File: src/rtl/regfile_access_ctrl.sv
// regfile_access_ctrl: multi-cycle register-file read/issue/writeback sequencer with retire counter
module regfile_access_ctrl #(
  parameter int XLEN  = 32,
  parameter int CNT_W = 16
) (
  input  logic             clk,
  input  logic             reset,
  input  logic             instr_valid,
  input  logic [31:0]      instr,
  output logic             instr_ready,
  output logic [4:0]       A1,
  output logic [4:0]       A2,
  input  logic [XLEN-1:0]  RD1,
  input  logic [XLEN-1:0]  RD2,
  output logic             op_valid,
  input  logic             op_ready,
  output logic [XLEN-1:0]  op_a,
  output logic [XLEN-1:0]  op_b,
  input  logic             res_valid,
  input  logic             res_wen,
  input  logic [XLEN-1:0]  res_data,
  output logic [4:0]       A3,
  output logic [XLEN-1:0]  WD3,
  output logic             WE3,
  output logic [CNT_W-1:0] retired
);
  typedef enum logic [2:0] {IDLE, READ, ISSUE, WAIT, WB} state_t;
  state_t            state_q, state_d;
  logic [31:0]       instr_q, instr_d;
  logic [XLEN-1:0]   op_a_q, op_a_d, op_b_q, op_b_d, wd_q, wd_d;
  logic [CNT_W-1:0]  ret_q, ret_d;
  // next-state and datapath capture for each phase of one instruction
  always_comb begin
    state_d = state_q;
    instr_d = instr_q;
    op_a_d  = op_a_q;
    op_b_d  = op_b_q;
    wd_d    = wd_q;
    ret_d   = ret_q;
    case (state_q)
      IDLE: if (instr_valid) begin
        instr_d = instr;
        state_d = READ;
      end
      READ: begin
        op_a_d  = RD1;
        op_b_d  = RD2;
        state_d = ISSUE;
      end
      ISSUE: state_d = op_ready ? WAIT : ISSUE;
      WAIT: if (res_valid) begin
        if (res_wen && instr_q[11:7] != 5'd0) begin
          wd_d    = res_data;
          state_d = WB;
        end else begin
          ret_d   = ret_q + CNT_W'(1);
          state_d = IDLE;
        end
      end
      WB: begin
        ret_d   = ret_q + CNT_W'(1);
        state_d = IDLE;
      end
      default: state_d = IDLE;
    endcase
  end
  // state registers; reset discards any in-flight instruction
  always_ff @(posedge clk or negedge reset) begin
    if (!reset) begin
      state_q <= IDLE;
      instr_q <= '0;
      op_a_q  <= '0;
      op_b_q  <= '0;
      wd_q    <= '0;
      ret_q   <= '0;
    end else begin
      state_q <= state_d;
      instr_q <= instr_d;
      op_a_q  <= op_a_d;
      op_b_q  <= op_b_d;
      wd_q    <= wd_d;
      ret_q   <= ret_d;
    end
  end
  assign instr_ready = state_q == IDLE;
  assign op_valid    = state_q == ISSUE;
  assign WE3         = state_q == WB;
  assign A1          = instr_q[19:15];
  assign A2          = instr_q[24:20];
  assign A3          = instr_q[11:7];
  assign op_a        = op_a_q;
  assign op_b        = op_b_q;
  assign WD3         = wd_q;
  assign retired     = ret_q;
endmodule

File: config.mk
export PLATFORM = ihp-sg13g2
export DESIGN_NAME = regfile_access_ctrl
export DESIGN_NICKNAME = d
export VERILOG_FILES = /design/src/rtl/regfile_access_ctrl.sv
export SDC_FILE = /design/constraint.sdc
export NUM_CORES = 1
export LEC_CHECK = 0
export ABC_AREA = 1
export BUFFER_PORTS_ARGS = -buffer_cell sg13g2_buf_2
export CAP_MARGIN = 20
export CORE_MARGIN = 35
export CORE_UTILIZATION = 40
export CTS_CLUSTER_DIAMETER = 100
export CTS_CLUSTER_SIZE = 8
export DETAILED_ROUTE_END_ITERATION = 7
export HOLD_SLACK_MARGIN = 0.1
export PLACE_DENSITY = 0.72
export SLEW_MARGIN = 20
export SYNTH_ARGS = -nofsm -noshare
export SYNTH_HDL_FRONTEND = slang
export SYNTH_SLANG_ARGS = --single-unit
File: constraint.sdc
create_clock -name clk -period 1.3 [get_ports clk]
set_input_delay 0.26 -clock clk [delete_from_list [all_inputs] [get_ports clk]]
set_output_delay 0.26 -clock clk [all_outputs]
set_load 0.005 [all_outputs]
File: ihp-sg13g2_excerpts/config.mk
# Some lines of ihp-sg13g2/config.mk
# The design's config.mk overrides what is set with ?=.
export DONT_USE_CELLS += \
sg13g2_lgcp_1 \
sg13g2_sighold \
sg13g2_slgcp_1 \
sg13g2_dfrbp_2
export MIN_ROUTING_LAYER    ?= Metal2
export MAX_ROUTING_LAYER    ?= Metal5
File: ihp-sg13g2_excerpts/tech.lef
# Some lines of ihp-sg13g2/lef/sg13g2_tech.lef
LAYER Metal1
  TYPE ROUTING ;
  DIRECTION HORIZONTAL ;
  PITCH 0.42 ;
  WIDTH 0.16 ;
END Metal1
LAYER Metal2
  TYPE ROUTING ;
  DIRECTION VERTICAL ;
  PITCH 0.48 ;
  WIDTH 0.20 ;
END Metal2
LAYER Metal3
  TYPE ROUTING ;
  DIRECTION HORIZONTAL ;
  PITCH 0.42 ;
  WIDTH 0.20 ;
END Metal3
LAYER Metal4
  TYPE ROUTING ;
  DIRECTION VERTICAL ;
  PITCH 0.48 ;
  WIDTH 0.20 ;
END Metal4
LAYER Metal5
  TYPE ROUTING ;
  DIRECTION HORIZONTAL ;
  PITCH 0.42 ;
  WIDTH 0.20 ;
END Metal5
# Some lines of ihp-sg13g2/lef/sg13g2_stdcell.lef
SITE CoreSite
  CLASS CORE ;
  SIZE 0.48 BY 3.78 ;
END CoreSite
File: ihp-sg13g2_excerpts/setRC.tcl
# Some lines of ihp-sg13g2/setRC.tcl
# kohm/um and pF/um, for estimates until the routed wires are extracted.
set_layer_rc -layer Metal2 -resistance 2.53519E-03 -capacitance 1.69121E-04
set_layer_rc -layer Metal3 -resistance 1.54329E-03 -capacitance 1.82832E-04
set_layer_rc -layer Metal4 -resistance 6.31424E-04 -capacitance 1.66454E-04
set_layer_rc -layer Metal5 -resistance 6.84051E-04 -capacitance 8.57431E-05
set_wire_rc -signal -resistance 2.07259E-03 -capacitance 1.73072E-04
set_wire_rc -clock -resistance 2.48603E-03 -capacitance 1.44812E-04
File: ihp-sg13g2_excerpts/cells.lib
/* Excerpt of the cell library that the flow read, with its values unchanged. It holds, for a
   selection of cell families, the type with the most total area after synthesis of the first run.
   It also covers part of the worst setup path after synthesis of the first run. Some of that path's
   arcs have their delay table, with only the index points near the path's slews and loads. Of an
   arc's conditions, only those that set its delay on the path are kept. The other tables are
   samples, cut to their first index points. Everything else is left out. */
/* ihp-sg13g2/lib/sg13g2_stdcell_typ_1p20V_25C.lib */
library (sg13g2_stdcell_typ_1p20V_25C) {
  delay_model : table_lookup;
  capacitive_load_unit (1,pf);
  leakage_power_unit : "1pW";
  time_unit : "1ns";
  voltage_unit : "1V";
  nom_temperature : 25;
  nom_voltage : 1.2;
  operating_conditions (sg13g2_stdcell_typ_1p20V_25C) {
    process : 1;
    temperature : 25;
    voltage : 1.2;
  }
  lu_table_template (TIMING_DELAY_7x7ds1) {
    variable_1 : input_net_transition;
    variable_2 : total_output_net_capacitance;
  }
  power_lut_template (passive_POWER_7x1ds1) {
    variable_1 : input_transition_time;
  }
  cell (sg13g2_buf_8) {
    area : 23.5872;
    pin (X) {
      direction : "output";
      function : "A";
      timing () {
        related_pin : "A";
        timing_sense : positive_unate;
        timing_type : combinational;
        cell_rise (TIMING_DELAY_7x7ds1) {
          index_1 ("0.174, 0.3294, 0.6408");
          index_2 ("0.001, 0.1872");
          values ( \
            "0.118276, 0.194256", \
            "0.153844, 0.234287", \
            "0.202884, 0.292883" \
          );
        }
      }
    }
    pin (A) {
      direction : "input";
      capacitance : 0.00856578;
    }
  }
  cell (sg13g2_dfrbpq_1) {
    area : 48.9888;
    cell_leakage_power : 510.516;
    pin (Q) {
      direction : "output";
      function : "IQ";
      timing () {
        related_pin : "CLK";
        timing_sense : non_unate;
        timing_type : rising_edge;
        cell_rise (TIMING_DELAY_7x7ds1) {
          index_1 ("0.0186, 0.0966");
          index_2 ("0.001, 0.0234");
          values ( \
            "0.156312, 0.221556", \
            "0.193883, 0.259702" \
          );
        }
      }
    }
    pin (CLK) {
      direction : "input";
      capacitance : 0.00276968;
      internal_power () {
        rise_power (passive_POWER_7x1ds1) {
          index_1 ("0.0186, 0.0966, 0.174");
          values ( \
            "0.0110468, 0.0106605, 0.0106869" \
          );
        }
      }
    }
    pin (D) {
      direction : "input";
      capacitance : 0.00141962;
    }
    pin (RESET_B) {
      direction : "input";
      capacitance : 0.00508666;
    }
    ff (IQ,IQN) {
      clear : "RESET_B'";
      clocked_on : "CLK";
      next_state : "D";
    }
  }
  cell (sg13g2_mux2_1) {
    area : 18.144;
    cell_leakage_power : 246.339;
    pin (X) {
      direction : "output";
      function : "(!S*A0)+(S*A1)";
      timing () {
        related_pin : "S";
        timing_sense : negative_unate;
        timing_type : combinational;
        when : "(A0 * !A1)";
        cell_fall (TIMING_DELAY_7x7ds1) {
          index_1 ("0.0186, 0.0966, 0.174");
          index_2 ("0.001, 0.0234");
          values ( \
            "0.138607, 0.204684", \
            "0.171992, 0.237997", \
            "0.193266, 0.259153" \
          );
        }
      }
    }
    pin (A0) {
      direction : "input";
      capacitance : 0.00278055;
    }
    pin (A1) {
      direction : "input";
      capacitance : 0.00288461;
    }
    pin (S) {
      direction : "input";
      capacitance : 0.00505031;
    }
  }
  cell (sg13g2_nand2_2) {
    area : 10.8864;
    pin (Y) {
      direction : "output";
      function : "!(A*B)";
      timing () {
        related_pin : "A";
        timing_sense : negative_unate;
        timing_type : combinational;
        cell_fall (TIMING_DELAY_7x7ds1) {
          index_1 ("0.0186, 0.0966");
          index_2 ("0.001, 0.0468");
          values ( \
            "0.027759, 0.128487", \
            "0.0486642, 0.169885" \
          );
        }
      }
    }
    pin (A) {
      direction : "input";
      capacitance : 0.00559162;
    }
    pin (B) {
      direction : "input";
      capacitance : 0.00571313;
    }
  }
  cell (sg13g2_nand3b_1) {
    area : 12.7008;
    pin (Y) {
      direction : "output";
      function : "!(!A_N*B*C)";
      timing () {
        related_pin : "A_N";
        timing_sense : positive_unate;
        timing_type : combinational;
        cell_fall (TIMING_DELAY_7x7ds1) {
          index_1 ("0.0186, 0.0966, 0.174");
          index_2 ("0.001, 0.0234");
          values ( \
            "0.0761481, 0.214057", \
            "0.107709, 0.245637", \
            "0.127132, 0.265134" \
          );
        }
      }
    }
    pin (A_N) {
      direction : "input";
      capacitance : 0.00222256;
    }
    pin (B) {
      direction : "input";
      capacitance : 0.00297309;
    }
    pin (C) {
      direction : "input";
      capacitance : 0.00298984;
    }
  }
  cell (sg13g2_nor2b_2) {
    area : 12.7008;
    pin (Y) {
      direction : "output";
      function : "!(A+!B_N)";
      timing () {
        related_pin : "B_N";
        timing_sense : positive_unate;
        timing_type : combinational;
        cell_rise (TIMING_DELAY_7x7ds1) {
          index_1 ("0.0186, 0.0966");
          index_2 ("0.001, 0.0468");
          values ( \
            "0.0785573, 0.213982", \
            "0.116584, 0.252127" \
          );
        }
      }
    }
    pin (A) {
      direction : "input";
      capacitance : 0.00567165;
    }
    pin (B_N) {
      direction : "input";
      capacitance : 0.00268047;
    }
  }
  cell (sg13g2_xnor2_1) {
    area : 14.5152;
    cell_leakage_power : 194.767;
    pin (Y) {
      direction : "output";
      function : "!(A^B)";
    }
    pin (A) {
      direction : "input";
      capacitance : 0.00562179;
    }
    pin (B) {
      direction : "input";
      capacitance : 0.00508831;
    }
  }
}
-- The excerpt's cells in the synthesized netlist of the first run
- instances and area (cell ; count ; area of all instances (um^2)):
    dfrbpq_1 ; 130 ; 6368.5
    mux2_1 ; 111 ; 2014.0
    xnor2_1 ; 8 ; 116.1
    buf_8 ; 3 ; 70.8
    nand2_2 ; 4 ; 43.5
    nor2b_2 ; 3 ; 38.1
    nand3b_1 ; 2 ; 25.4
    other types (18) ; 66 ; 558.8
    all cells ; 327 ; 9235.3

-- Cell delays on the worst setup path before layout of the first run
Ideal clock, no wire load.
- path type: reg2reg
- clock arrival at the launching flip-flop: 0.0000 ns
- arcs (cell ; pins ; edge in and out ; input slew (ns) ; load capacitance (pF) ; arc delay (ns) ; arrival at the output (ns)):
    dfrbpq_1 ; CLK to Q ; rise to rise ; 0.0000 ; 0.0088 ; 0.1699 ; 0.1699
    nor2b_2 ; B_N to Y ; rise to rise ; 0.0469 ; 0.0115 ; 0.1235 ; 0.2934
    nand2_2 ; A to Y ; rise to fall ; 0.0701 ; 0.0054 ; 0.0524 ; 0.3458
    nand3b_1 ; A_N to Y ; fall to fall ; 0.0380 ; 0.0110 ; 0.1453 ; 0.4911
    nor2_2 ; B to Y ; fall to rise ; 0.1163 ; 0.0414 ; 0.1953 ; 0.6864
    buf_8 ; A to X ; rise to rise ; 0.1920 ; 0.0510 ; 0.1429 ; 0.8293
    mux2_1 ; S to X ; rise to fall ; 0.0456 ; 0.0014 ; 0.1514 ; 0.9807
- arrival time: 0.9807 ns
- data required time: 1.1783 ns
- path slack: 0.1976 ns

==> Flow_metrics.wiki, run 1 <==
{| class="wikitable"
! Metric !! Value
|-
| Run status || finished with violations
|-
| Failing checks || fanout limit
|-
| Starting density of the core || 0.413
|-
| Library cells used by synthesis || 25
|-
| Diodes inserted || 0
|-
| Total congestion overflow after global routing || 0
|-
| Die Ht || 222 um
|-
| Power density relative to cell area || 1190 nW/um^2
|-
| Final setup violation count || 0
|-
| Total CTS buffers || slightly below 50
|-
| Post-synthesis cell area || about 9000 sq um
|-
| I/O pin count || 264
|-
| Antenna violations before repair || 0
|-
| Later-pin clock latency in the skew report || 0.37 ns
|-
| Area added between synthesis and finish || 65.1%
|-
| Proportion of synthesized chip area in sequential cells || 0.690
|-
| Data arrival time of the critical path || 1.49 ns
|-
| Multiplexer share of the synthesized area || 0.218
|-
| Number of maximum-capacitance violations || 0
|-
| First-pass GRT wire length || ~42000 um
|-
| Number of hold-slack violations in the final timing report || 0
|-
| Root Driver || buf_8
|-
| Largest net degree at the start of global routing || 17
|-
| Avg Synthesized Cell Area || 28.2 sq um
|-
| Routability-driven placement congestion ratio || 0.597
|-
| Routed Antenna Nets || 0
|-
| Clock share of power || 0.282
|-
| DRC viols || 0
|-
| Shortest clock period the worst path allows after layout || 1.25 ns
|-
| Relative contribution of sequential cells to total power || 0.475
|-
| Fin cells || 788
|-
| Number of standard-cell rows in the floorplan || 39
|-
| Number of search-and-repair iterations in the first detailed-routing pass || 4
|-
| HP Class || in -> reg
|-
| Maximum clock frequency || 0.802 GHz
|-
| Final Skew || 0.00782 ns
|-
| Compound-gate portion of the synthesized area || 0.00609
|-
| Share of the synthesized netlist area taken by xor and xnor gates || 0.0189
|-
| Net switching power || around 3.9 mW
|-
| Crit Path Max Fanout || 4
|-
| Area share of and/or/nand/nor cells after synthesis || 0.0466
|-
| Clock buffer depth || 3
|-
| Commonest non-fill, non-tap cell in the layout || buf_2
|-
| Width of the die || 222 um
|-
| Final sum of negative setup slack || 0 ns
|-
| Required time of the critical path || 1.55 ns
|-
| Combinational family with the most area after synthesis || multiplexers
|-
| Initial drt markers || 196
|-
| Final cycle utilization of the critical path || 0.959
|-
| Number of sinks driven by the clock tree || 130
|-
| Die outline area || 49300 sq um
|-
| Vias in the first global route || between 4000 and 5000
|-
| Number of instances in the synthesized netlist || 327
|-
| Total count of max-transition violations in the final report || 0
|-
| Peak ir drop on the vdd network || 0.0107 V
|-
| Via count || 4465
|-
| Aggregate global-route resource usage || 0.0805
|-
| Final WL || between 30000 and 40000 um
|-
| Portion of total power attributed to combinational logic || 0.243
|-
| Worst Tran Pin Value || around 0.25 ns
|-
| Fillcell total || 887
|-
| Relative slew slack || 0.900
|-
| Count of port buffers added during placement || 246
|-
| Internal power consumption || 14.2 mW
|-
| WS Path Type || reg -> reg
|-
| Number of H-tree branching levels || 5
|-
| Leakage dissipation || ~620 nW
|-
| Floorplan Core Area || around 22000 sq um
|-
| Switching part of the total power || 0.216
|-
| TritonCTS clock tree || built
|-
| RSZ-0062 raised after global routing || true
|-
| Detail-routed net length per standard cell || 39.1 um
|-
| Via density per instance || 5.67
|-
| Total number of nets in the final design || around 900
|-
| Endpoint kind of the worst setup timing path || flop
|-
| CTS clk-pin slew, worst paths || 0.02 ns
|-
| Kind of start point of the critical path || flop
|-
| Share of final-layout standard cells stronger than drive strength 1 || 0.419
|-
| Number of nets in the synthesized netlist || 461
|-
| Number of max-fanout violations in the final report || 1
|-
| Most frequent cells in the layout || 255 x buf_2, 125 x dfrbpq_1, 111 x mux2_1, 111 x dlygate4sd3_1, 49 x buf_1
|-
| Count of synthesis-stage warnings from yosys || 1
|-
| Placed cell count || 615
|-
| Flop and latch count out of synthesis || 130
|-
| Total number of tap cells || 0
|-
| DPL Wire Length || 21800 um
|}
## power by group through the flow
stage          combinational [mW]  sequential (mW)  clock [mW]
2_1_floorplan                1.78             8.52           0
3_3_place_gp                 4.04             8.51           0
3_5_place_dp                 4.09             8.59           0
4_1_cts                      4.35             8.56        5.15
5_1_grt                      4.75             8.72        5.36
6_report                     4.40             8.62        5.11
## cells by family after synthesis
kind of cell / Yosys count
multiplexers: 111
flip-flops: 130
AO/OA/AOI/OAI: 6
buffers and inverters: 22
AND/OR/NAND/NOR: 46
XOR/XNOR: 12
## final cells by class
type                            instances  area [sq um]  area share
Clock inverter                          2          10.9    0.000714
Inverter                               11          61.7     0.00405
Clock buffer                           49          1500      0.0987
Sequential cell                       130          6380       0.418
Timing Repair Buffer                  421          4600       0.301
Multi-Input combinational cell        175          2700       0.177
## per-stage QoR
| step | area, sq um | hold slack, ns | total power [mW] | setup WS (ns) | util |
|---|---|---|---|---|---|
| finish | 15200 | 0.111 | 18.1 | 0.0532 | 0.682 |
| global route | 15200 | 0.102 | 18.8 | -0.0726 | 0.682 |
| CTS | 15100 | 0.101 | 18.1 | 0.00744 | 0.676 |
| detailed placement | 11800 | 0.286 | 12.7 | -0.0866 | 0.528 |
| global placement | 11800 | 0.283 | 12.5 | 0.0986 | 0.526 |
| floorplan | 9240 | 0.274 | 10.3 | 0.198 | - |
## metal layers
metal   routed length [um]  GRT usage
Metal5                   0          0
Metal2               18500      0.229
Metal3               11000      0.103
Metal4                1260    0.00469
## flip-flops by register name (all words and copies together) (netlist names)
register / count
WD3: 32
op_a: 32
op_b: 32
retired: 16
instr_q: 15
state_q: 3
## worst paths after layout
check                              from           to  slack (ns)  cells past startpoint
min in group asynchronous         reset      op_b[9]        0.19                      1
max in group asynchronous         reset     op_a[18]        0.53                      4
setup / recovery             retired[3]  retired[14]        0.05                      9
setup reg to reg             retired[3]  retired[14]        0.05                      9
hold / removal             res_data[26]      WD3[26]        0.11                      2
hold reg to reg              retired[5]   retired[5]        0.28                      1
## worst max-delay path, cell delays in order (launching register included)
cell	delay [ns]
dfrbpq_2	0.20
nand3_1	0.13
nor2_2	0.08
nand4_1	0.13
nor3_2	0.17
nand3_1	0.17
nor2b_1	0.11
nand2_1	0.07
nand2_1	0.04
nand2_1	0.04
## synthesized netlist by cell type (all sizes together)
master  count  area, sq um
nand2b      1         9.07
inv        11         61.7
xor2        4         58.1
nor2b       6         65.3
buf        11          131
o21ai       1         9.07
a21oi       4         36.3
nor2        8         65.3
nand3b      2         25.4
nand4       2         21.8
nand3       6         54.4
a22oi       1         10.8
dfrbpq    130         6370
mux2      111         2010
nor3        5         52.6
and3        1         12.7
xnor2       8          116
nand2      15          123
## repair_timing
| action | 4_1_cts | 5_1_grt |
|---|---|---|
| setup endpoints to repair | 8 | 22 |
| setup buffers | 0 | 12 |
| hold endpoints to repair | 110 | 1 |
| hold buffers | 110 | 1 |
| resized for setup | 2 | 9 |
| pin swaps | 0 | 10 |
Power figures use the tool's default switching activity.
==> run 2, diff against run 1 <==
- ABC_AREA: 1 -> not set
- CORE_MARGIN: 35 -> 20
==> Flow_metrics.wiki, run 2 <==
{| class="wikitable"
! Metric !! Value
|-
| Run status || finished with violations
|-
| Failing checks || fanout limit
|-
| Number of hold-slack violations in the final timing report || 0 (unchanged)
|-
| Metal4 global-route usage || 0.00331 (-0.00138)
|-
| Final total power || 17.7 mW (-2.3%)
|-
| Total CTS buffers || 49 (unchanged)
|-
| Fillcell total || 880 (-0.79%)
|-
| Required time of the critical path || 1.54 ns (about the same)
|-
| Root Driver || buf_8
|-
| Number of sinks driven by the clock tree || 130 (unchanged)
|-
| Most frequent cells in the layout || 250 x buf_2, 127 x dfrbpq_1, 112 x mux2_1
|-
| Internal power consumption || 14.1 mW (-0.69%)
|-
| Most Crowded Layer GR || Metal2
|-
| Reg2Reg Depth || 7 (-2)
|-
| Number of instances in the synthesized netlist || 315 (-3.7%)
|-
| Summed area of non-filler cells in the final layout || 15100 sq um (-0.94%)
|-
| Metal3 wire length || 10300 um (-6.7%)
|-
| Starting density of the core || 0.413 (about the same)
|-
| Die Ht || 192 um (-14%)
|-
| Maximum clock frequency || 0.826 GHz (+3.0%)
|-
| Die outline area || 36800 sq um (-25%)
|-
| Power density relative to cell area || 1170 nW/um^2 (-1.4%)
|-
| Worst Tran Pin Value || 0.312 ns (+0.0619 ns)
|-
| Avg Synthesized Cell Area || 29.2 sq um (+3.5%)
|-
| Via density per instance || 5.40 (-4.7%)
|-
| Width of the die || 192 um (-14%)
|-
| Detail-routed net length per standard cell || 33.2 um (-15%)
|-
| Shortest clock period the worst path allows after layout || 1.21 ns (-0.0362 ns)
|-
| Final sum of negative setup slack || 0 ns (unchanged)
|-
| Total number of nets in the final design || 892 (-3.3%)
|-
| Worst reg2reg path endpoint || retired[15]
|-
| Aggregate global-route resource usage || 0.0895 (+0.00897)
|-
| Net switching power || 3.59 mW (-8.4%)
|-
| Number of nets in the synthesized netlist || 449 (-2.6%)
|-
| Setup slack on the worst flop-to-flop path || 0.09 ns (+0.04 ns)
|-
| Placed cell count || 591 (-3.9%)
|-
| Clock share of power || 0.287 (+0.005)
|-
| HP Class || in -> reg
|-
| Data arrival time of the critical path || 1.45 ns (-0.04 ns)
|-
| Routed Antenna Nets || 0 (unchanged)
|-
| I/O pin count || 264 (unchanged)
|-
| Diodes inserted || 0 (unchanged)
|-
| Metal2 global-route usage || 0.238 (+0.00893)
|-
| Start point of the critical path || state_q[0]
|-
| Number of search-and-repair iterations in the first detailed-routing pass || 4 (unchanged)
|-
| Fin cells || 758 (-3.8%)
|-
| Post-synthesis cell area || 9210 sq um (-0.31%)
|-
| DRC viols || 0 (unchanged)
|-
| Crit Path Max Fanout || 7 (+3)
|-
| Final cycle utilization of the critical path || 0.931 (-0.0279)
|-
| Total congestion overflow after global routing || 0 (unchanged)
|-
| Metal4 wire len || 547 um (-57%)
|-
| Clock buffer depth || 3 (unchanged)
|-
| Synth top area cells || dfrbpq_1 69%, mux2_1 22%, xnor2_1 2.2%, buf_2 0.99%, nand3_1 0.89%
|-
| Post-Place Cell Area || 11700 sq um (-0.52%)
|-
| Endpoint kind of the worst setup timing path || flop
|-
| Launch instance of the worst register-to-register path || state_q[0]
|-
| Vias in the first global route || 4544 (-2.9%)
|-
| Final worst hold slack || 0.129 ns (+0.0182 ns)
|-
| Top cell type's share of synthesized area || 0.692 (+0.00217)
|-
| Relative contribution of sequential cells to total power || 0.489 (+0.014)
|-
| First-pass GRT wire length || 36100 um (-13%)
|-
| Top cells by instance count after synthesis || 130 x dfrbpq_1, 112 x mux2_1, 14 x xnor2_1, 10 x buf_2, 9 x nand3_1
|-
| Via count || 4094 (-8.3%)
|-
| Share of final-layout standard cells stronger than drive strength 1 || 0.418 (-0.000576)
|-
| Peak ir drop on the vdd network || 0.0135 V (+27%)
|-
| Worst setup slack before clock tree synthesis || 0.0323 ns (+0.119 ns)
|-
| Final core area utilization || 0.678 (-0.00427)
|-
| Flop and latch count out of synthesis || 130 (unchanged)
|-
| Metal3 routing resource usage after global routing || 0.130 (+0.0273)
|-
| Proportion of synthesized chip area in sequential cells || 0.692 (+0.00217)
|-
| Relative slew slack || 0.875 (-0.0247)
|-
| Initial drt markers || 203 (+3.6%)
|-
| Switching part of the total power || 0.203 (-0.0133)
|-
| Library cells used by synthesis || 24 (-4.0%)
|-
| Largest net degree at the start of global routing || 17 (unchanged)
|-
| Final setup violation count || 0 (unchanged)
|-
| Most numerous cell in the Yosys netlist || dfrbpq_1
|-
| DPL Wire Length || 17200 um (-21%)
|-
| Later-pin clock latency in the skew report || 0.37 ns (about the same)
|-
| Leakage dissipation || 631 nW (+1.1%)
|-
| Area added between synthesis and finish || 64.1%
|-
| Commonest non-fill, non-tap cell in the layout || buf_2
|-
| Floorplan Core Area || 22300 sq um (-0.32%)
|-
| Worst setup path endpoint || retired[15]
|-
| Most used flip-flop cell after synthesis || dfrbpq_1
|-
| PnR worst setup slack || 0.0894 ns (+0.0363 ns)
|-
| WS Path Type || reg -> reg
|-
| Portion of total power attributed to combinational logic || 0.224 (-0.019)
|-
| Count of port buffers added during placement || 246 (unchanged)
|-
| Number of max-fanout violations in the final report || 1 (unchanged)
|-
| Total number of tap cells || 0 (unchanged)
|-
| Number of H-tree branching levels || 5 (unchanged)
|-
| RSZ-0062 raised after global routing || false
|-
| Metal2 routed wirelength after detailed routing || 14300 um (-23%)
|-
| Number of standard-cell rows in the floorplan || 39 (unchanged)
|-
| Final WL || 25200 um (-18%)
|-
| Count of synthesis-stage warnings from yosys || 1 (unchanged)
|-
| Total count of max-transition violations in the final report || 0 (unchanged)
|-
| TritonCTS clock tree || built
|-
| Kind of start point of the critical path || flop
|-
| Final Skew || 0.0139 ns (+0.00613 ns)
|-
| Number of maximum-capacitance violations || 0 (unchanged)
|-
| Routability-driven placement congestion ratio || 0.595 (-0.35%)
|-
| Cell taking the most area after synthesis || dfrbpq_1
|-
| Antenna violations before repair || 0 (unchanged)
|-
| CTS clk-pin slew, worst paths || 0.02 ns (about the same)
|}
[run 2: cell count changes in the layout (fill, tap and decap cells not counted), sizes merged, moves of 2 or more]
cell,delta
nand2,-9
nor2b,-5
and3,+3
buf,-14
inv,-8
nand4,+2
nor2,-7
a21oi,-3
xor2,-2
and2,+5
xnor2,+6
nand3,+3
nor3,-2
[run 2: worst min-delay path by stage]
| stage | endpoint | cells past startpoint | slack, ns | from |
|---|---|---|---|---|
| final | WD3[3] | 2 | 0.13 | res_data[3] |
| after global routing | WD3[3] | 2 | 0.12 | res_data[3] |
| after CTS | op_a[30] | 2 | 0.10 | RD1[30] |
| after detailed placement | retired[15] | 1 | 0.28 | retired[15] |
| after global placement | retired[15] | 1 | 0.28 | retired[15] |
| after floorplan | retired[15] | 1 | 0.27 | retired[15] |
[run 2: final cells by class]
type / instances / area, sq um / area share
Clock buffer: 49 / 1500 / 0.0996
Multi-Input combinational cell: 168 / 2670 / 0.177
Clock inverter: 2 / 10.9 / 0.000721
Sequential cell: 130 / 6370 / 0.422
Timing Repair Buffer: 406 / 4530 / 0.300
Inverter: 3 / 16.3 / 0.00108
[run 2: timing repair]
action,4_1_cts,5_1_grt
resized for setup,0,5
hold endpoints to repair,108,2
hold buffers,108,2
endpoints found under the setup margin,0,23
setup buffers,0,6
[run 2: cells by family after synthesis]
kind of cell / after synthesis / synth area share
compound gates: 3 / 0.00374
xor+xnor: 16 / 0.0252
buf+inv: 17 / 0.0179
flops: 130 / 0.692
mux: 112 / 0.221
simple gates: 37 / 0.0406
[run 2: power by group through the flow]
stage	sequential [mW]	combinational, mW	clock, mW
after floorplan	8.53	1.63	0
after global placement	8.56	3.64	0
after detailed placement	8.63	3.69	0
after CTS	8.61	3.91	5.13
after global routing	8.79	4.27	5.36
final	8.65	3.97	5.09
[run 2: critical path: stages (launching register included)]
cell and delay (ns):
dfrbpq_2 0.20, nor2b_2 0.13, nand3_1 0.12, a221oi_1 0.19
buf_2 0.15, buf_1 0.08, nand4_1 0.12, xnor2_1 0.11
[run 2: metal layers]
layer / up-vias / share of wire
Metal5: - / 0
Metal4: 0 / 0.022
Metal3: 56 / 0.41
Metal2: 1933 / 0.57
Metal1: 2105 / -
